Note: the PDK is modified. The flow below ran on ASAP7 with modified .lib files, in which the cells' delays, pin capacitances and power were randomly rescaled. The results are therefore not those of the original ASAP7. The other PDK files (.lef, .gds, wire RC) are unchanged.

--- src/rtl/mem_lane_unit_if.sv ---
`default_nettype none
// ============================================================================
//  Module   : mem_lane_unit_if
//  Brief    : Data-bus bundle between the MEM-stage access unit and memory.
//             The unit drives a single request/acknowledge transaction.
//  Revision : 1.0  initial release
// ============================================================================
interface mem_lane_unit_if;
   logic        bus_req;
   logic        bus_we;
   logic [31:0] bus_addr;
   logic [3:0]  bus_be;
   logic [31:0] bus_wdata;
   logic        bus_ack;
   logic [31:0] bus_rdata;

   modport master (
      output bus_req, bus_we, bus_addr, bus_be, bus_wdata,
      input  bus_ack, bus_rdata
   );

   modport slave (
      input  bus_req, bus_we, bus_addr, bus_be, bus_wdata,
      output bus_ack, bus_rdata
   );
endinterface
`default_nettype wire

--- src/rtl/mem_lane_unit.sv ---
`default_nettype none
// ============================================================================
//  Module   : mem_lane_unit
//  Brief    : MEM-stage data access unit. Places store data into byte lanes
//             with byte enables, extracts and extends load data, and runs one
//             request/acknowledge bus transaction per access.
//  Revision : 1.0  initial release
// ============================================================================
module mem_lane_unit (
   input  wire logic        clk,
   input  wire logic        reset,
   input  wire logic        start,
   input  wire logic [2:0]  op,
   input  wire logic [31:0] addr,
   input  wire logic [31:0] wdata,
   output logic             busy,
   output logic             done,
   output logic [31:0]      rdata,
   output logic             addr_err,
   mem_lane_unit_if.master  bus
);

   localparam logic [2:0] c_op_lw  = 3'b000;
   localparam logic [2:0] c_op_lh  = 3'b001;
   localparam logic [2:0] c_op_lhu = 3'b010;
   localparam logic [2:0] c_op_lb  = 3'b011;
   localparam logic [2:0] c_op_lbu = 3'b100;
   localparam logic [2:0] c_op_sw  = 3'b101;
   localparam logic [2:0] c_op_sh  = 3'b110;
   localparam logic [2:0] c_op_sb  = 3'b111;

   typedef enum logic [1:0] {
      ST_IDLE = 2'd0,
      ST_REQ  = 2'd1,
      ST_DONE = 2'd2
   } state_t;

   state_t      r_state;
   state_t      w_next_state;

   logic [2:0]  r_op;
   logic [1:0]  r_off;
   logic        r_we;
   logic [29:0] r_word;
   logic [3:0]  r_be;
   logic [31:0] r_wdata;
   logic [31:0] r_rdata;
   logic        r_addr_err;

   logic        w_misaligned;
   logic        w_is_store;
   logic [3:0]  w_be;
   logic [31:0] w_wdata;
   logic [7:0]  w_byte;
   logic [15:0] w_half;
   logic [31:0] w_load;

   // Alignment check, lane enables and lane-replicated data for the incoming request
   always_comb begin
      w_misaligned = 1'b0;
      w_is_store   = 1'b0;
      w_be         = 4'b1111;
      w_wdata      = wdata;
      case (op)
         c_op_lw:           w_misaligned = (addr[1:0] != 2'b00);
         c_op_lh, c_op_lhu: w_misaligned = addr[0];
         c_op_sw: begin
            w_misaligned = (addr[1:0] != 2'b00);
            w_is_store   = 1'b1;
         end
         c_op_sh: begin
            w_misaligned = addr[0];
            w_is_store   = 1'b1;
            w_be         = addr[1] ? 4'b1100 : 4'b0011;
            w_wdata      = {wdata[15:0], wdata[15:0]};
         end
         c_op_sb: begin
            w_is_store   = 1'b1;
            w_be         = 4'b0001 << addr[1:0];
            w_wdata      = {4{wdata[7:0]}};
         end
         default: ;
      endcase
   end

   // Pick the addressed lane out of the returned word and extend it
   always_comb begin
      w_byte = bus.bus_rdata[8*r_off +: 8];
      w_half = r_off[1] ? bus.bus_rdata[31:16] : bus.bus_rdata[15:0];
      case (r_op)
         c_op_lh:  w_load = {{16{w_half[15]}}, w_half};
         c_op_lhu: w_load = {16'h0000, w_half};
         c_op_lb:  w_load = {{24{w_byte[7]}}, w_byte};
         c_op_lbu: w_load = {24'h000000, w_byte};
         default:  w_load = bus.bus_rdata;
      endcase
   end

   // State register
   always_ff @(posedge clk or posedge reset) begin
      if (reset) r_state <= ST_IDLE;
      else       r_state <= w_next_state;
   end

   // Next-state: misaligned requests skip the bus entirely
   always_comb begin
      w_next_state = r_state;
      case (r_state)
         ST_IDLE: if (start) w_next_state = w_misaligned ? ST_DONE : ST_REQ;
         ST_REQ:  if (bus.bus_ack) w_next_state = ST_DONE;
         ST_DONE: w_next_state = ST_IDLE;
         default: w_next_state = ST_IDLE;
      endcase
   end

   // Capture the request on acceptance and the load result on acknowledge
   always_ff @(posedge clk or posedge reset) begin
      if (reset) begin
         r_op       <= 3'b000;
         r_off      <= 2'b00;
         r_we       <= 1'b0;
         r_word     <= 30'd0;
         r_be       <= 4'b0000;
         r_wdata    <= 32'd0;
         r_rdata    <= 32'd0;
         r_addr_err <= 1'b0;
      end else if (r_state == ST_IDLE && start) begin
         if (w_misaligned) begin
            r_addr_err <= 1'b1;
            r_rdata    <= 32'd0;
         end else begin
            r_addr_err <= 1'b0;
            r_op       <= op;
            r_off      <= addr[1:0];
            r_we       <= w_is_store;
            r_word     <= addr[31:2];
            r_be       <= w_be;
            r_wdata    <= w_wdata;
         end
      end else if (r_state == ST_REQ && bus.bus_ack && !r_we) begin
         r_rdata <= w_load;
      end
   end

   assign busy          = (r_state != ST_IDLE);
   assign done          = (r_state == ST_DONE);
   assign rdata         = r_rdata;
   assign addr_err      = r_addr_err;
   assign bus.bus_req   = (r_state == ST_REQ);
   assign bus.bus_we    = r_we;
   assign bus.bus_addr  = {r_word, 2'b00};
   assign bus.bus_be    = r_be;
   assign bus.bus_wdata = r_wdata;

endmodule
`default_nettype wire
--- src/flat_wrapper.sv ---
// flat-port wrapper written by rule: the top's interface ports become plain ports
module mem_lane_unit_flat 
  (clk, reset, start, op, addr, wdata, busy, done, rdata, addr_err, bus_bus_req, bus_bus_we, bus_bus_addr, bus_bus_be, bus_bus_wdata, bus_bus_ack, bus_bus_rdata);
  mem_lane_unit_if bus_i ();
  input  wire logic clk;
  input  wire logic reset;
  input  wire logic start;
  input  wire logic [2:0] op;
  input  wire logic [31:0] addr;
  input  wire logic [31:0] wdata;
  output logic busy;
  output logic done;
  output logic [31:0] rdata;
  output logic addr_err;
  output wire logic [$bits(bus_i.bus_req)-1:0] bus_bus_req;
  output wire logic [$bits(bus_i.bus_we)-1:0] bus_bus_we;
  output wire logic [$bits(bus_i.bus_addr)-1:0] bus_bus_addr;
  output wire logic [$bits(bus_i.bus_be)-1:0] bus_bus_be;
  output wire logic [$bits(bus_i.bus_wdata)-1:0] bus_bus_wdata;
  input wire logic [$bits(bus_i.bus_ack)-1:0] bus_bus_ack;
  input wire logic [$bits(bus_i.bus_rdata)-1:0] bus_bus_rdata;
  assign bus_bus_req = bus_i.bus_req;
  assign bus_bus_we = bus_i.bus_we;
  assign bus_bus_addr = bus_i.bus_addr;
  assign bus_bus_be = bus_i.bus_be;
  assign bus_bus_wdata = bus_i.bus_wdata;
  assign bus_i.bus_ack = bus_bus_ack;
  assign bus_i.bus_rdata = bus_bus_rdata;
  mem_lane_unit u_core (.clk(clk), .reset(reset), .start(start), .op(op), .addr(addr), .wdata(wdata), .busy(busy), .done(done), .rdata(rdata), .addr_err(addr_err), .bus(bus_i));
endmodule
--- config.mk ---
export PLATFORM = asap7
export DESIGN_NAME = mem_lane_unit_flat
export DESIGN_NICKNAME = d
export VERILOG_FILES = /design/src/rtl/mem_lane_unit_if.sv /design/src/rtl/mem_lane_unit.sv /design/src/flat_wrapper.sv
export SDC_FILE = /design/constraint.sdc
export NUM_CORES = 1
export LEC_CHECK = 0
export BC_NLDM_LIB_FILES = /design/modified/asap7sc7p5t_AO_RVT_FF_nldm_211120.lib /design/modified/asap7sc7p5t_INVBUF_RVT_FF_nldm_220122.lib /design/modified/asap7sc7p5t_OA_RVT_FF_nldm_211120.lib /design/modified/asap7sc7p5t_SIMPLE_RVT_FF_nldm_211120.lib /design/modified/asap7sc7p5t_SEQ_RVT_FF_nldm_220123.lib
export BUFFER_PORTS_ARGS = -buffer_cell BUFx2_ASAP7_75t_R
export CAP_MARGIN = 20
export CELL_PAD_IN_SITES_DETAIL_PLACEMENT = 1
export CELL_PAD_IN_SITES_GLOBAL_PLACEMENT = 1
export CORE_MARGIN = 0.5
export CORE_UTILIZATION = 44
export CORNER = BC
export CTS_CLUSTER_SIZE = 10
export DETAILED_ROUTE_END_ITERATION = 10
export PLACE_DENSITY_LB_ADDON = 0.1
export SYNTH_ARGS = -nofsm -noshare
export SYNTH_HDL_FRONTEND = slang
export SYNTH_SLANG_ARGS = --single-unit
--- constraint.sdc ---
# times in ps, capacitances in fF
create_clock -name clk -period 499 [get_ports clk]
set_clock_uncertainty 20 [all_clocks]
set_input_delay 49.9 -clock clk [delete_from_list [all_inputs] [get_ports clk]]
set_output_delay 49.9 -clock clk [all_outputs]
set_load 2 [all_outputs]
--- asap7_excerpts/config.mk ---
# Excerpt of asap7/config.mk
# A value set with ?= is a default, which the design's own settings replace.
export DONT_USE_CELLS          = *x1p*_ASAP7* *xp*_ASAP7*
export DONT_USE_CELLS          += SDF* ICG*
export PLACE_DENSITY ?= 0.60
export MIN_ROUTING_LAYER       ?= M2
export MIN_CLK_ROUTING_LAYER   ?= M4
export MAX_ROUTING_LAYER       ?= M7
--- asap7_excerpts/tech.lef ---
# Excerpt of asap7/lef/asap7_tech_1x_201209.lef
LAYER M2
  TYPE ROUTING ;
  DIRECTION HORIZONTAL ;
  WIDTH 0.018 ;
  PITCH 0.045 0.036 ;
END M2
LAYER M3
  TYPE ROUTING ;
  DIRECTION VERTICAL ;
  PITCH 0.036 ;
  WIDTH 0.018 ;
END M3
LAYER M4
  TYPE ROUTING ;
  DIRECTION HORIZONTAL ;
  PITCH 0.048 ;
  WIDTH 0.024 ;
END M4
LAYER M5
  TYPE ROUTING ;
  DIRECTION VERTICAL ;
  PITCH 0.048 ;
  WIDTH 0.024 ;
END M5
LAYER M6
  TYPE ROUTING ;
  DIRECTION HORIZONTAL ;
  PITCH 0.064 ;
  WIDTH 0.032 ;
END M6
LAYER M7
  TYPE ROUTING ;
  DIRECTION VERTICAL ;
  PITCH 0.064 ;
  WIDTH 0.032 ;
  TYPE ROUTING ;
  DIRECTION VERTICAL ;
END M7
# Excerpt of asap7/lef/asap7sc7p5t_28_R_1x_220121a.lef
SITE asap7sc7p5t
  CLASS CORE ;
  SIZE 0.054 BY 0.270 ;
END asap7sc7p5t
--- asap7_excerpts/setRC.tcl ---
# Excerpt of asap7/setRC.tcl
# Resistance in kohm and capacitance in fF, per um of wire. Final timing uses extracted values instead.
set_layer_rc -layer M2 -resistance 4.62311E-02 -capacitance 1.84542E-01
set_layer_rc -layer M3 -resistance 3.63251E-02 -capacitance 1.53955E-01
set_layer_rc -layer M4 -resistance 2.03083E-02 -capacitance 1.89434E-01
set_layer_rc -layer M5 -resistance 1.93005E-02 -capacitance 1.71593E-01
set_layer_rc -layer M6 -resistance 1.18619E-02 -capacitance 1.76146E-01
set_layer_rc -layer M7 -resistance 1.25311E-02 -capacitance 1.47030E-01
set_wire_rc -signal -resistance 3.23151E-02 -capacitance 1.73323E-01
set_wire_rc -clock -resistance 5.13971E-02 -capacitance 1.44549E-01
--- asap7_excerpts/modified/cells.lib ---
/* Modified .lib (not the original ASAP7 values) */
/* An excerpt, not the whole library; the values are the modified ones that the flow read. It holds,
   for a selection of cell families, the type with the most total area after synthesis (run 1). It
   also covers part of the worst setup path after layout (run 1). Delay tables are given for some
   arcs of that path, cut to the rows and columns near its slews and loads. Of an arc's conditions,
   only those that set its delay on the path are kept. The other tables are samples, cut to their
   first index points. Units and nominal conditions, the same in each file, are given once.
   Everything else is left out. */
/* /design/modified/asap7sc7p5t_AO_RVT_FF_nldm_211120.lib (modified) */
library (asap7sc7p5t_AO_RVT_FF_nldm_211120) {
  delay_model : table_lookup;
  capacitive_load_unit (1,ff);
  leakage_power_unit : "1pW";
  time_unit : "1ps";
  voltage_unit : "1V";
  nom_voltage : 0.77;
  lu_table_template (delay_template_7x7_x1) {
    variable_1 : input_net_transition;
    variable_2 : total_output_net_capacitance;
  }
  cell (AO21x1_ASAP7_75t_R) {
    area : 0.08748;
    leakage_power () {
      value : 69.7128;
    }
    pin (Y) {
      direction : output;
      function : "(A1 * A2) + (B)";
      timing () {
        related_pin : "B";
        timing_sense : positive_unate;
        timing_type : combinational;
        when : "(!A1 * A2)";
        cell_fall (delay_template_7x7_x1) {
          index_1 ("20, 40, 80");
          index_2 ("1.44, 2.88, 5.76");
          values ( \
            "12.4414, 14.7618, 18.9903", \
            "14.4602, 16.8283, 21.0898", \
            "17.4652, 19.9121, 24.2591" \
          );
        }
      }
    }
    pin (A1) {
      direction : input;
      capacitance : 0.589008;
    }
    pin (A2) {
      direction : input;
      capacitance : 0.602464;
    }
    pin (B) {
      direction : input;
      capacitance : 0.60274;
    }
  }
}
/* /design/modified/asap7sc7p5t_INVBUF_RVT_FF_nldm_220122.lib (modified) */
library (asap7sc7p5t_INVBUF_RVT_FF_nldm_211120) {
  lu_table_template (delay_template_7x7_x1) {
    variable_1 : input_net_transition;
    variable_2 : total_output_net_capacitance;
  }
  cell (BUFx2_ASAP7_75t_R) {
    area : 0.0729;
    leakage_power () {
      value : 73.9318;
    }
    pin (Y) {
      direction : output;
      function : "A";
    }
    pin (A) {
      direction : input;
      capacitance : 0.559731;
    }
  }
  cell (BUFx3_ASAP7_75t_R) {
    area : 0.08748;
    pin (Y) {
      direction : output;
      function : "A";
      timing () {
        related_pin : "A";
        timing_sense : positive_unate;
        timing_type : combinational;
        cell_fall (delay_template_7x7_x1) {
          index_1 ("80, 160, 320");
          index_2 ("23.04, 46.08, 92.16");
          values ( \
            "27.7377, 38.3203, 59.2938", \
            "33.4509, 43.9607, 64.9673", \
            "41.8992, 52.4261, 73.4426" \
          );
        }
      }
    }
    pin (A) {
      direction : input;
      capacitance : 0.672708;
    }
  }
  cell (INVx1_ASAP7_75t_R) {
    area : 0.04374;
    leakage_power () {
      value : 18.5912;
    }
    pin (Y) {
      direction : output;
      function : "!A";
      timing () {
        related_pin : "A";
        timing_sense : negative_unate;
        timing_type : combinational;
        cell_fall (delay_template_7x7_x1) {
          index_1 ("40, 80, 160");
          index_2 ("0.72, 1.44");
          values ( \
            "10.1926, 14.1882", \
            "12.6506, 18.0122", \
            "15.3077, 22.4593" \
          );
        }
      }
    }
    pin (A) {
      direction : input;
      capacitance : 0.676879;
    }
  }
}
/* /design/modified/asap7sc7p5t_OA_RVT_FF_nldm_211120.lib (modified) */
library (asap7sc7p5t_OA_RVT_FF_nldm_211120) {
  lu_table_template (delay_template_7x7_x1) {
    variable_1 : input_net_transition;
    variable_2 : total_output_net_capacitance;
  }
  power_lut_template (power_template_7x7_x1) {
    variable_1 : input_transition_time;
    variable_2 : total_output_net_capacitance;
  }
  cell (OA21x2_ASAP7_75t_R) {
    area : 0.10206;
    leakage_power () {
      value : 111.289;
    }
    pin (Y) {
      direction : output;
      function : "(A1 * B) + (A2 * B)";
      timing () {
        related_pin : "B";
        timing_sense : positive_unate;
        timing_type : combinational;
        when : "(A1 * !A2)";
        cell_rise (delay_template_7x7_x1) {
          index_1 ("10, 20");
          index_2 ("1.44, 2.88, 5.76");
          values ( \
            "11.3115, 12.9941, 15.8842", \
            "12.4949, 14.175, 17.0675" \
          );
        }
      }
      internal_power () {
        related_pin : "B";
        when : "(!A1 * A2)";
        rise_power (power_template_7x7_x1) {
          index_1 ("5, 10, 20");
          index_2 ("1.44, 2.88");
          values ( \
            "0.181302, 0.189692", \
            "0.176375, 0.184209", \
            "0.172404, 0.17801" \
          );
        }
      }
    }
    pin (A1) {
      direction : input;
      capacitance : 0.766763;
    }
    pin (A2) {
      direction : input;
      capacitance : 0.804128;
    }
    pin (B) {
      direction : input;
      capacitance : 0.789038;
    }
  }
}
/* /design/modified/asap7sc7p5t_SIMPLE_RVT_FF_nldm_211120.lib (modified) */
library (asap7sc7p5t_SIMPLE_RVT_FF_nldm_250407) {
  lu_table_template (delay_template_7x7) {
    variable_1 : input_net_transition;
    variable_2 : total_output_net_capacitance;
  }
  power_lut_template (power_template_7x7) {
    variable_1 : input_transition_time;
    variable_2 : total_output_net_capacitance;
  }
  cell (AND3x1_ASAP7_75t_R) {
    area : 0.08748;
    cell_leakage_power : 71.5754;
    leakage_power () {
      value : 71.5754;
    }
    pin (Y) {
      direction : output;
      function : "(A * B * C)";
      timing () {
        related_pin : "A";
        timing_sense : positive_unate;
        timing_type : combinational;
        cell_rise (delay_template_7x7) {
          index_1 ("5, 10, 20");
          index_2 ("0.72, 1.44, 2.88");
          values ( \
            "10.743, 12.4891, 15.4705", \
            "11.5995, 13.3358, 16.3126", \
            "13.2972, 15.0426, 18.0288" \
          );
        }
      }
    }
    pin (A) {
      direction : input;
      capacitance : 0.810119;
    }
    pin (B) {
      direction : input;
      capacitance : 0.759434;
    }
    pin (C) {
      direction : input;
      capacitance : 0.800317;
    }
  }
  cell (NAND2x1_ASAP7_75t_R) {
    area : 0.08748;
    cell_leakage_power : 69.3717;
    leakage_power () {
      value : 69.3717;
    }
    pin (Y) {
      direction : output;
      function : "(!A) + (!B)";
      timing () {
        related_pin : "B";
        timing_sense : negative_unate;
        timing_type : combinational;
        cell_rise (delay_template_7x7) {
          index_1 ("40, 80, 160");
          index_2 ("0.72, 1.44");
          values ( \
            "12.6632, 16.1405", \
            "17.3371, 21.9157", \
            "24.5601, 30.4508" \
          );
        }
      }
      internal_power () {
        related_pin : "B";
        rise_power (power_template_7x7) {
          index_1 ("5, 10, 20");
          index_2 ("0.72, 1.44, 2.88");
          values ( \
            "0.178704, 0.195382, 0.210641", \
            "0.162989, 0.177458, 0.194288", \
            "0.157433, 0.166089, 0.177702" \
          );
        }
      }
    }
    pin (A) {
      direction : input;
      capacitance : 1.21925;
    }
    pin (B) {
      direction : input;
      capacitance : 1.22102;
    }
  }
  cell (NOR2x1_ASAP7_75t_R) {
    area : 0.08748;
    cell_leakage_power : 38.992;
    leakage_power () {
      value : 38.992;
    }
    pin (Y) {
      direction : output;
      function : "(!A * !B)";
      timing () {
        related_pin : "A";
        timing_sense : negative_unate;
        timing_type : combinational;
        cell_rise (delay_template_7x7) {
          index_1 ("5, 10, 20");
          index_2 ("0.72, 1.44, 2.88");
          values ( \
            "7.07036, 9.03887, 12.889", \
            "8.34035, 10.3717, 14.2411", \
            "9.97651, 12.3984, 16.6979" \
          );
        }
      }
    }
    pin (A) {
      direction : input;
      capacitance : 0.958707;
    }
    pin (B) {
      direction : input;
      capacitance : 0.971687;
    }
  }
  cell (OR3x1_ASAP7_75t_R) {
    area : 0.08748;
    cell_leakage_power : 47.3244;
    leakage_power () {
      value : 47.3244;
    }
    pin (Y) {
      direction : output;
      function : "(A) + (B) + (C)";
      timing () {
        related_pin : "A";
        timing_sense : positive_unate;
        timing_type : combinational;
        cell_rise (delay_template_7x7) {
          index_1 ("5, 10");
          index_2 ("0.72, 1.44, 2.88");
          values ( \
            "8.28799, 10.0149, 13.2516", \
            "9.45553, 11.1846, 14.4276" \
          );
        }
      }
    }
    pin (A) {
      direction : input;
      capacitance : 0.790971;
    }
    pin (B) {
      direction : input;
      capacitance : 0.741956;
    }
    pin (C) {
      direction : input;
      capacitance : 0.781984;
    }
  }
  cell (TIEHIx1_ASAP7_75t_R) {
    area : 0.04374;
    cell_leakage_power : 0.458368;
    leakage_power () {
      value : 0.458368;
    }
    pin (H) {
      direction : output;
      function : "1";
    }
  }
  cell (XNOR2x2_ASAP7_75t_R) {
    area : 0.16038;
    cell_leakage_power : 123.492;
    leakage_power () {
      value : 123.492;
    }
    pin (Y) {
      direction : output;
      function : "(A * B) + (!A * !B)";
      timing () {
        related_pin : "A";
        timing_sense : non_unate;
        timing_type : combinational;
        cell_rise (delay_template_7x7) {
          index_1 ("5, 10");
          index_2 ("1.44, 2.88");
          values ( \
            "17.4177, 19.3223", \
            "18.3882, 20.2973" \
          );
        }
      }
    }
    pin (A) {
      direction : input;
      capacitance : 1.29869;
    }
    pin (B) {
      direction : input;
      capacitance : 1.21721;
    }
  }
}
/* /design/modified/asap7sc7p5t_SEQ_RVT_FF_nldm_220123.lib (modified) */
library (asap7sc7p5t_SEQ_RVT_FF_nldm_220123) {
  lu_table_template (delay_template_7x7) {
    variable_1 : input_net_transition;
    variable_2 : total_output_net_capacitance;
  }
  power_lut_template (passive_power_template_7x1) {
    variable_1 : input_transition_time;
  }
  cell (DFFASRHQNx1_ASAP7_75t_R) {
    area : 0.37908;
    leakage_power () {
      value : 154.444;
    }
    pin (QN) {
      direction : output;
      function : "IQN";
      timing () {
        related_pin : "CLK";
        timing_sense : non_unate;
        timing_type : rising_edge;
        cell_rise (delay_template_7x7) {
          index_1 ("5, 10, 20");
          index_2 ("0.72, 1.44");
          values ( \
            "21.058, 23.0712", \
            "21.9216, 23.9406", \
            "23.4651, 25.4842" \
          );
        }
      }
    }
    pin (CLK) {
      direction : input;
      capacitance : 0.62894;
      internal_power () {
        when : "(!D * !RESETN * !SETN * !QN)";
        rise_power (passive_power_template_7x1) {
          index_1 ("5, 10, 20");
          values ( \
            "0.2676, 0.263728, 0.259978" \
          );
        }
      }
    }
    pin (D) {
      direction : input;
      capacitance : 0.779286;
    }
    pin (RESETN) {
      direction : input;
      capacitance : 1.00364;
    }
    pin (SETN) {
      direction : input;
      capacitance : 1.45558;
    }
    ff (IQN,IQNN) {
      clear : "!SETN";
      clocked_on : "CLK";
      next_state : "!D";
      preset : "!RESETN";
    }
  }
}
Results with the modified .lib:
# [The excerpt's cells in the synthesized netlist (run 1)]
[synth_cell_usage] cell_type="DFFASRHQNx1" n=107 area_um2=40.562
[synth_cell_usage] cell_type="NAND2x1" n=79 area_um2=6.911
[synth_cell_usage] cell_type="OA21x2" n=67 area_um2=6.838
[synth_cell_usage] cell_type="INVx1" n=128 area_um2=5.599
[synth_cell_usage] cell_type="AO21x1" n=47 area_um2=4.112
[synth_cell_usage] cell_type="AND3x1" n=22 area_um2=1.925
[synth_cell_usage] cell_type="BUFx2" n=21 area_um2=1.531
[synth_cell_usage] cell_type="BUFx3" n=15 area_um2=1.312
[synth_cell_usage] cell_type="XNOR2x2" n=2 area_um2=0.321
[synth_cell_usage] cell_type="OR3x1" n=3 area_um2=0.262
[synth_cell_usage] cell_type="NOR2x1" n=2 area_um2=0.175
[synth_cell_usage] cell_type="TIEHIx1" n=1 area_um2=0.044
[synth_cell_usage] cell_type="other types (21)" n=109 area_um2=14.186
[synth_cell_usage] cell_type="total" n=603 area_um2=83.777

# [Cell delays on the worst setup path of the routed design (run 1)]
# Loads are pin plus wire capacitance. Wire resistance can move a delay away from a plain table lookup.
[layout_launch] path_kind="input port to flip-flop" port_arrival_ps=49.9
[layout_arcs] cell_type="BUFx2" arc="A->Y" edge_in_out="rise->rise" wire_delay_in_ps=0.0 input_slew_ps=0.1 fanout=30 load_cap_fF=30.66 arc_delay_ps=22.8
[layout_arcs] cell_type="INVx1" arc="A->Y" edge_in_out="rise->fall" wire_delay_in_ps=6.0 input_slew_ps=64.6 fanout=2 load_cap_fF=1.39 arc_delay_ps=16.2
[layout_arcs] cell_type="AO21x1" arc="B->Y" edge_in_out="fall->fall" wire_delay_in_ps=0.1 input_slew_ps=21.3 fanout=2 load_cap_fF=2.27 arc_delay_ps=13.8
[layout_arcs] cell_type="AO31x2" arc="A3->Y" edge_in_out="fall->fall" wire_delay_in_ps=0.1 input_slew_ps=9.2 fanout=52 load_cap_fF=55.13 arc_delay_ps=44.6
[layout_arcs] cell_type="BUFx3" arc="A->Y" edge_in_out="fall->fall" wire_delay_in_ps=5.8 input_slew_ps=95.6 fanout=40 load_cap_fF=44.49 arc_delay_ps=32.9
[layout_arcs] cell_type="NAND2x1" arc="B->Y" edge_in_out="fall->rise" wire_delay_in_ps=12.1 input_slew_ps=62.6 fanout=1 load_cap_fF=1.02 arc_delay_ps=17.0
[layout_arcs] cell_type="OA21x2" arc="B->Y" edge_in_out="rise->rise" wire_delay_in_ps=0.1 input_slew_ps=18.8 fanout=1 load_cap_fF=0.99 arc_delay_ps=11.8
[layout_capture] arrival_ps=233.3 required_time_ps=501.3 path_slack_ps=268.0

Results with the modified .lib:
==> results_dict.tcl, run 1 <==
set metrics [dict create \
    status "complete, no violations" \
    syn_to_final_growth_pct 26.3 \
    power_frac_comb_pct 50.8 \
    cts_hold_buf 0 \
    die_y_um 14.8 \
    synthCells 603 \
    r2r_cells 5 \
    grt_pass1_vias 6526 \
    fin_crit_ps 231 \
    cts_tree "built" \
    cp.arrival_ps 233 \
    cp-start-kind "primary input" \
    clkLatencyLatePin_ps 31 \
    finalPower_mw 1.47 \
    ant_nets 0 \
    drt_first_pass_iters 5 \
    hpwl_mm 1.57 \
    wire_per_inst_um 2.07 \
    post-cts-setup-buffers 0 \
    drv_slew 0 \
    cp_max_fo 52 \
    relSlewSlack_pct 64.4 \
    most-common-layout-cells "BUFx2 (205), INVx1 (127), DFFASRHQNx1 (107), TIEHIx1 (107), NAND2x1 (79)" \
    yosys_warnings 1 \
    hold_viol 0 \
    cts_buffers 9 \
    end_kind "register" \
    grt.overflow.total 0 \
    fin_util_pct 57.1 \
    post-route-drc-count 0 \
    cap_violations 0 \
    netlist_area_um2 83.8 \
    yosysTopAreaCellShare_pct 48.4 \
    avgSynthCellArea_um2 0.139 \
    hold_class "in2reg" \
    cts_root_buf "BUFx4" \
    grt_pass1_wl_mm 3.20 \
    ys_seq_area_share_pct 48.4 \
    cts_htree_levels 3 \
    diodes 0 \
    vias 6637 \
    start_util_pct 45.2 \
    layout_commonest_cell "BUFx2" \
    worst_pin_slew_ps 114 \
    grt_max_degree 56 \
    r2r-end "u_core.rdata[13]" \
    portBuffers 205 \
    leakage_nw 43.2 \
    swShare_pct 43.8 \
    ios 208 \
    core_um2 185 \
    nets 995 \
    fmax_mhz 4330 \
    grt_use_total_pct 11.6 \
    dpl_worst_slack_ps 243 \
    finalWirelength_mm 2.07 \
    async_flop_share_pct 100 \
    rrSetupSlack_ps 271 \
    startpoint "op[0]" \
    setup_viol_count_final 0 \
    dieWidth_um 14.8 \
    vias_per_cell 6.66 \
    p_clk_share_pct 13.2 \
    crit_required_ps 501 \
    clk_pin_slew_ps 18 \
    fin_ws_ps 268 \
    ys_ff_latch 107 \
    rr_startpoint "u_core.r_off[1]" \
    die-area_um2 219 \
    pwr-share-seq_pct 36.0 \
    irDropWorstVdd_mv 3.48 \
    min_period_over_period_pct 46.3 \
    ctsResizeCount 0 \
    p_sw_mw 0.643 \
    synthFlopType "DFFASRHQNx1" \
    synth.distinct_cells 33 \
    tns_ps 0 \
    synthTopCellsByArea "DFFASRHQNx1 (48%), NAND2x1 (8.2%), OA21x2 (8.2%)" \
    power_density_nw_per_um2 13900 \
    cp-endpoint "u_core.bus.bus_wdata[2]" \
    layout-drive-gt1-share_pct 39.0 \
    place_congestion 0.574 \
    drt_iter0_markers 198 \
    cts_max_path_buffers 2 \
    synth_top_area_cell "DFFASRHQNx1" \
    row_count 50 \
    clkSinkCount 107 \
    path_class "in2reg" \
    intPower_mw 0.825 \
    grt_setup_unrepaired "false" \
]
[worst max-delay path: stages]
cell     delay (ps)
BUFx2            23
INVx1            16
AO21x1           14
AO31x2           45
BUFx3            33
NAND2x1          17
OA21x2           12
[power by group through the flow]
| stage | logic, mW | registers [mW] | clock network [mW] |
|---|---|---|---|
| detailed placement | 0.746 | 0.535 | 0 |
| CTS | 0.750 | 0.529 | 0.197 |
| finish | 0.746 | 0.528 | 0.194 |
| floorplan | 0.563 | 0.507 | 0 |
| global route | 0.781 | 0.536 | 0.205 |
| global placement | 0.730 | 0.533 | 0 |
[cell usage after synthesis (2+ instances only)]
library cell and instances:
AND2x2 21, AND2x4 2, AND3x1 22, AND4x1 2, AO21x1 47, AO221x1 25
AO222x2 6, AO22x1 10, AO22x2 6, AOI211x1 10, AOI21x1 2, BUFx2 21
BUFx3 15, BUFx6f 2, DFFASRHQNx1 107, INVx1 128, INVx2 2, NAND2x1 79
NOR2x1 2, OA211x2 10, OA21x2 67, OR2x2 2, OR3x1 3, OR3x2 2
XNOR2x2 2
[metal layers]
metal / vias up / routed length [um] / global-route usage (%)
M7: - / 0 / 0
M6: 0 / 0 / 0
M5: 0 / 114 / 4.36
M4: 133 / 237 / 3.69
M3: 454 / 948 / 22.0
M2: 3615 / 766 / 27.3
M1: 2435 / - / -
[how the worst min path moves through the flow]
stage               slack [ps]                   end                 start  cells past startpoint
floorplan                   10  u_core.bus.bus_be[0]  u_core.bus.bus_be[0]                      2
CTS                          8     u_core.r_word[25]              addr[27]                      2
global route                 4     u_core.r_word[18]              addr[20]                      2
detailed placement          10       u_core.rdata[8]       u_core.rdata[8]                      2
finish                       8     u_core.r_word[28]              addr[30]                      2
global placement            10      u_core.rdata[11]      u_core.rdata[11]                      2
[state kept, by name, summed over array words and instances, names as in the netlist]
name and count:
u_core.bus.bus_be 4, u_core.bus.bus_wdata 32, u_core.bus.bus_we 1, u_core.r_state 2
u_core.r_word 30, u_core.r_off 2, u_core.addr_err 1, u_core.rdata 32
u_core.r_op 3
[cell families after synthesis]
family	after synthesis	share of synthesized area (%)
compound gates	186	25.8
other cells	2	0.104
xor+xnor	3	0.592
flops	107	48.4
simple gates	136	14.4
buf+inv	169	10.7
[through the flow]
| step | area (um2) | cells | hold WS (ps) |
|---|---|---|---|
| after floorplan | 88.5 | 710 | 10.1 |
| after global placement | 103 | 979 | 10.3 |
| after detailed placement | 104 | 981 | 10.4 |
| after CTS | 106 | 997 | 7.54 |
| after global routing | 106 | 997 | 4.22 |
| final | 106 | 997 | 7.89 |
[cell type report]
type | count | area, um2
Clock buffer | 10 | 1.06
Clock inverter | 6 | 0.685
Fill cell | 1409 | 79.4
Inverter | 130 | 5.74
Multi-Input combinational cell | 325 | 34.2
Sequential cell | 107 | 40.6
Tap cell | 100 | 2.92
Tie cell | 109 | 4.77
Timing Repair Buffer | 210 | 15.9
Note: power is estimated with default switching activity, not from simulation.
==> run 2, diff against run 1 <==
Settings changed: CORE_UTILIZATION 44 to 37.
Clock period 499 ps to 210 ps, I/O delays scaled along.
Results with the modified .lib:
==> run 2 against run 1 <==
  * The run now ends with negative hold slack unresolved
  * Combinational power rose to 2.8 times the previous value
  * Utilization grew 0.46 points
  * Critical path depth stayed put
  * Largest power group unchanged
==> results_dict.tcl, run 2 (synthesis results as in run 1) <==
set metrics [dict create \
    post-route-drc-count 0 \
    grt_pass1_wl_mm 3.81 \
    drt_iter0_markers 189 \
    cpPeakStageDelay_ps 34 \
    die_y_um 16.0 \
    wire_per_inst_um 1.96 \
    drv_slew 0 \
    grt_setup_unrepaired "false" \
    clkSinkCount 107 \
    nets 1289 \
    seq_area_um2 40.6 \
    leakage_nw 55.5 \
    hpwl_mm 1.62 \
    place_congestion 0.550 \
    end_kind "register" \
    cts_max_path_buffers 2 \
    min_period_over_period_pct 85.8 \
    worst_pin_slew_ps 82.3 \
    core_um2 222 \
    path_cells "AND3x1, INVx1, AO31x2, BUFx3, NAND2x1, OA21x2, BUFx2" \
    violations "negative hold slack" \
    hold_viol 1 \
    clk_pin_slew_ps 19 \
    most-common-layout-cells "BUFx2 (486), INVx1 (127), DFFASRHQNx1 (107), TIEHIx1 (107), NAND2x1 (79)" \
    grt.overflow.total 0 \
    critical_path.slowest_cell "DFFASRHQNx1" \
    portBuffers 205 \
    placed_area_um2 106 \
    fin_ws_ps 29.7 \
    diodes 0 \
    cp_max_fo 22 \
    grt_max_degree 62 \
    setup_viol_count_final 0 \
    drt_first_pass_iters 5 \
    grt_pass1_vias 7864 \
    status "complete, but fails checks" \
    vias_per_cell 6.18 \
    relSlewSlack_pct 74.3 \
    cp.arrival_ps 181 \
    path_class "reg2reg" \
    start_util_pct 37.7 \
    fin_crit_ps 180 \
    cts_tree "built" \
    fill_cells 1786 \
    cap_violations 0 \
    ant_nets 0 \
    finalWirelength_mm 2.55 \
    row_count 55 \
    grt_use_total_pct 11.4 \
    dieWidth_um 16.0 \
    crit_required_ps 211 \
    irDropWorstVdd_mv 7.04 \
    tns_ps 0 \
    power_density_nw_per_um2 29700 \
    syn_to_final_growth_pct 52.7 \
    layout_commonest_cell "BUFx2" \
    finalPower_mw 3.81 \
    hold_class "in2reg" \
    clkLatencyLatePin_ps 30 \
    die-area_um2 258 \
    ios 208 \
    cp-start-kind "register" \
    ctsResizeCount 0 \
    final_cell_area_um2 128 \
    vias 8036 \
    cts_buffers 9 \
    dpl_worst_slack_ps 43.9 \
    multi_input_area_um2 34.2 \
    layout-drive-gt1-share_pct 54.1 \
    fmax_mhz 5550 \
    cts_root_buf "BUFx4" \
    hold_slack_ps -0.464 \
    post-cts-setup-buffers 0 \
    cts_htree_levels 3 \
]
## run 2: cell types whose count changed in the layout (fill, tap and decap cells not counted), sizes merged
cell	previous run	this run
INV	136	133
BUF	220	517
## run 2: layout make-up
type | count | share of cell area [%]
clock buffer | 13 | 1.17
clock inverter | 3 | 0.228
inverter | 130 | 4.49
multi-input combinational | 325 | 26.7
sequential | 107 | 31.7
tap | 110 | 2.51
tie | 109 | 3.73
timing repair buffer | 504 | 29.5
## run 2: critical path, delay by kind of cell, from the launching register on
family / cells / cell delay [ps]
simple gates: 2 / 32
buf+inv: 3 / 38
compound gates: 2 / 35
flops: 1 / 34
## run 2: per-layer routing
layer	routed length, um	vias up	track usage (%)
M7	0	-	0
M2	912	4340	25.4
M5	79	0	2.92
M4	226	126	2.53
M3	1330	546	24.3
M1	-	3024	-
M6	0	0	0
## run 2: timing repair
item | in CTS | in global routing
endpoints found under the hold margin | 127 | 67
endpoints found under the setup margin | 0 | 0
hold buffers | 206 | 75
## run 2: worst paths after layout
| check | start | end | slack (ps) | cells after the start |
|---|---|---|---|---|
| worst max-delay path | u_core.r_state[0] | u_core.r_word[3] | 30 | 7 |
| worst min-delay path | bus_bus_rdata[21] | u_core.rdata[21] | -0.5 | 5 |
| worst max register to register | u_core.r_state[0] | u_core.r_word[3] | 30 | 7 |
| worst min register to register | u_core.rdata[10] | u_core.rdata[10] | 11 | 2 |
| max in group asynchronous | reset | u_core.rdata[27] | 113 | 5 |
| min in group asynchronous | reset | u_core.r_word[1] | 0.9 | 4 |
## run 2: per-stage QoR
stage               util, %  instances
finish                 57.6       1301
global route           57.6       1301
CTS                    55.1       1226
detailed placement     47.6       1004
global placement       47.6       1004
floorplan                 -        710
## run 2: power breakdown
| group | internal [mW] | leakage [nW] | total, mW | switching (mW) |
|---|---|---|---|---|
| sequential | 0.994 | 10.1 | 1.24 | 0.246 |
| clock | 0.163 | 1.16 | 0.468 | 0.305 |
| combinational | 1.05 | 44.2 | 2.10 | 1.05 |
==> run 3, diff against run 2 <==
Settings changed: CORE_ASPECT_RATIO set to 0.9.
Results with the modified .lib:
==> run 3 against run 2 <==
  * Critical endpoint is now u_core.r_word[19]
  * The flow now finishes without violations
  * Power is essentially flat
  * Flip-flop and latch count is the same
  * Via count grew 0.60%
  * Sequential share of layout area shrank 0.24 points
==> results_dict.tcl, run 3 (synthesis results as in run 1) <==
set metrics [dict create \
    status "complete, no violations" \
    min_period_over_period_pct 84.1 \
    placed_area_um2 105 \
    hold_viol 0 \
    layout_commonest_cell "BUFx2" \
    setup_viol_count_final 0 \
    path_class "reg2reg" \
    fill_cells 1790 \
    grt_use_total_pct 11.2 \
    leakage_nw 55.4 \
    core_um2 221 \
    wire_per_inst_um 2.00 \
    fin_crit_ps 177 \
    clk_pin_slew_ps 17 \
    final_cell_area_um2 129 \
    finalWirelength_mm 2.63 \
    portBuffers 205 \
    grt_pass1_wl_mm 3.74 \
    ios 208 \
    clkLatencyLatePin_ps 30 \
    rr_startpoint "u_core.r_state[0]" \
    start_util_pct 37.8 \
    vias 8084 \
    wl_m2_um 965 \
    diodes 0 \
    cts_buffers 9 \
    syn_to_final_growth_pct 53.9 \
    die-area_um2 258 \
    cts_max_path_buffers 2 \
    power_density_nw_per_um2 29500 \
    vias_per_cell 6.15 \
    hpwl_mm 1.60 \
    cap_violations 0 \
    dieWidth_um 16.9 \
    ant_nets 0 \
    worst_pin_slew_ps 89.0 \
    tns_ps 0 \
    row_count 52 \
    cp_max_fo 33 \
    nets 1309 \
    end_kind "register" \
    relSlewSlack_pct 72.2 \
    clkSinkCount 107 \
    seq_area_um2 40.6 \
    cp.arrival_ps 178 \
    drv_slew 0 \
    post-route-drc-count 0 \
    cts_root_buf "BUFx4" \
    rrSetupSlack_ps 33 \
    hold_start "addr[31]" \
    crit_required_ps 211 \
    cts_tree "built" \
    grt.overflow.total 0 \
    multi_input_area_um2 34.2 \
    hold_class "in2reg" \
    drt_first_pass_iters 4 \
    place_congestion 0.536 \
    cp-start-kind "register" \
    cts_htree_levels 3 \
    die_y_um 15.3 \
    drt_iter0_markers 173 \
    hold_slack_ps 1.08 \
    wl_m3_mm 1.34 \
    grt_pass1_vias 7578 \
    wl_m4_um 235 \
    post-cts-setup-buffers 0 \
    grt_max_degree 34 \
    cts_hold_buf 203 \
    layout-drive-gt1-share_pct 54.8 \
    startpoint "u_core.r_state[0]" \
    ctsResizeCount 0 \
    fmax_mhz 5660 \
    most-common-layout-cells "BUFx2 (508), INVx1 (127), DFFASRHQNx1 (107), TIEHIx1 (107), NAND2x1 (79)" \
    irDropWorstVdd_mv 10.4 \
    grt_setup_unrepaired "false" \
]
run 3: metrics by stage:
step	std cells	setup WS [ps]	util [%]	total power, mW
after floorplan	710	27.2	-	2.54
after global placement	996	50.0	47.4	3.03
after detailed placement	996	48.4	47.4	3.05
after CTS	1215	40.7	54.9	3.74
after global routing	1315	27.5	58.2	3.94
final	1315	33.3	58.2	3.81
run 3: path summary, 6_finish.rpt:
kind                                                 end  cells after the start
worst max-delay path                   u_core.r_word[19]                      7
worst min-delay path                   u_core.r_word[29]                      5
worst max register to register         u_core.r_word[19]                      7
worst min register to register  u_core.bus.bus_wdata[31]                      2
max in group asynchronous              u_core.r_word[15]                      5
min in group asynchronous                u_core.rdata[6]                      4
run 3: per-layer routing:
metal	GRT usage, %	up-vias	part of all wire [%]
M7	0	-	0
M6	0	0	0
M5	2.62	0	3.4
M4	3.26	129	8.9
M3	22.9	514	51
M2	26.1	4378	37
M1	-	3063	-
run 3: critical path, stage by stage, from the launching register on:
cell and delay (ps):
DFFASRHQNx1 34, AND3x1 21, INVx1 11, AO31x2 18, BUFx6f 16, NAND2x1 13
OA21x2 11, BUFx2 7
run 3: layout make-up:
cell class | instances | area share [%]
sequential | 107 | 31.5
timing repair buffer | 524 | 30.0
multi-input combinational | 325 | 26.5
inverter | 130 | 4.46
tie | 109 | 3.70
tap | 104 | 2.35
clock buffer | 10 | 0.826
clock inverter | 6 | 0.679
run 3: power breakdown:
part	internal [mW]	switching, mW	leakage (nW)
registers	0.994	0.248	10.1
logic	1.04	1.06	44.3
clock network	0.130	0.333	1.01
total	2.17	1.64	55.4
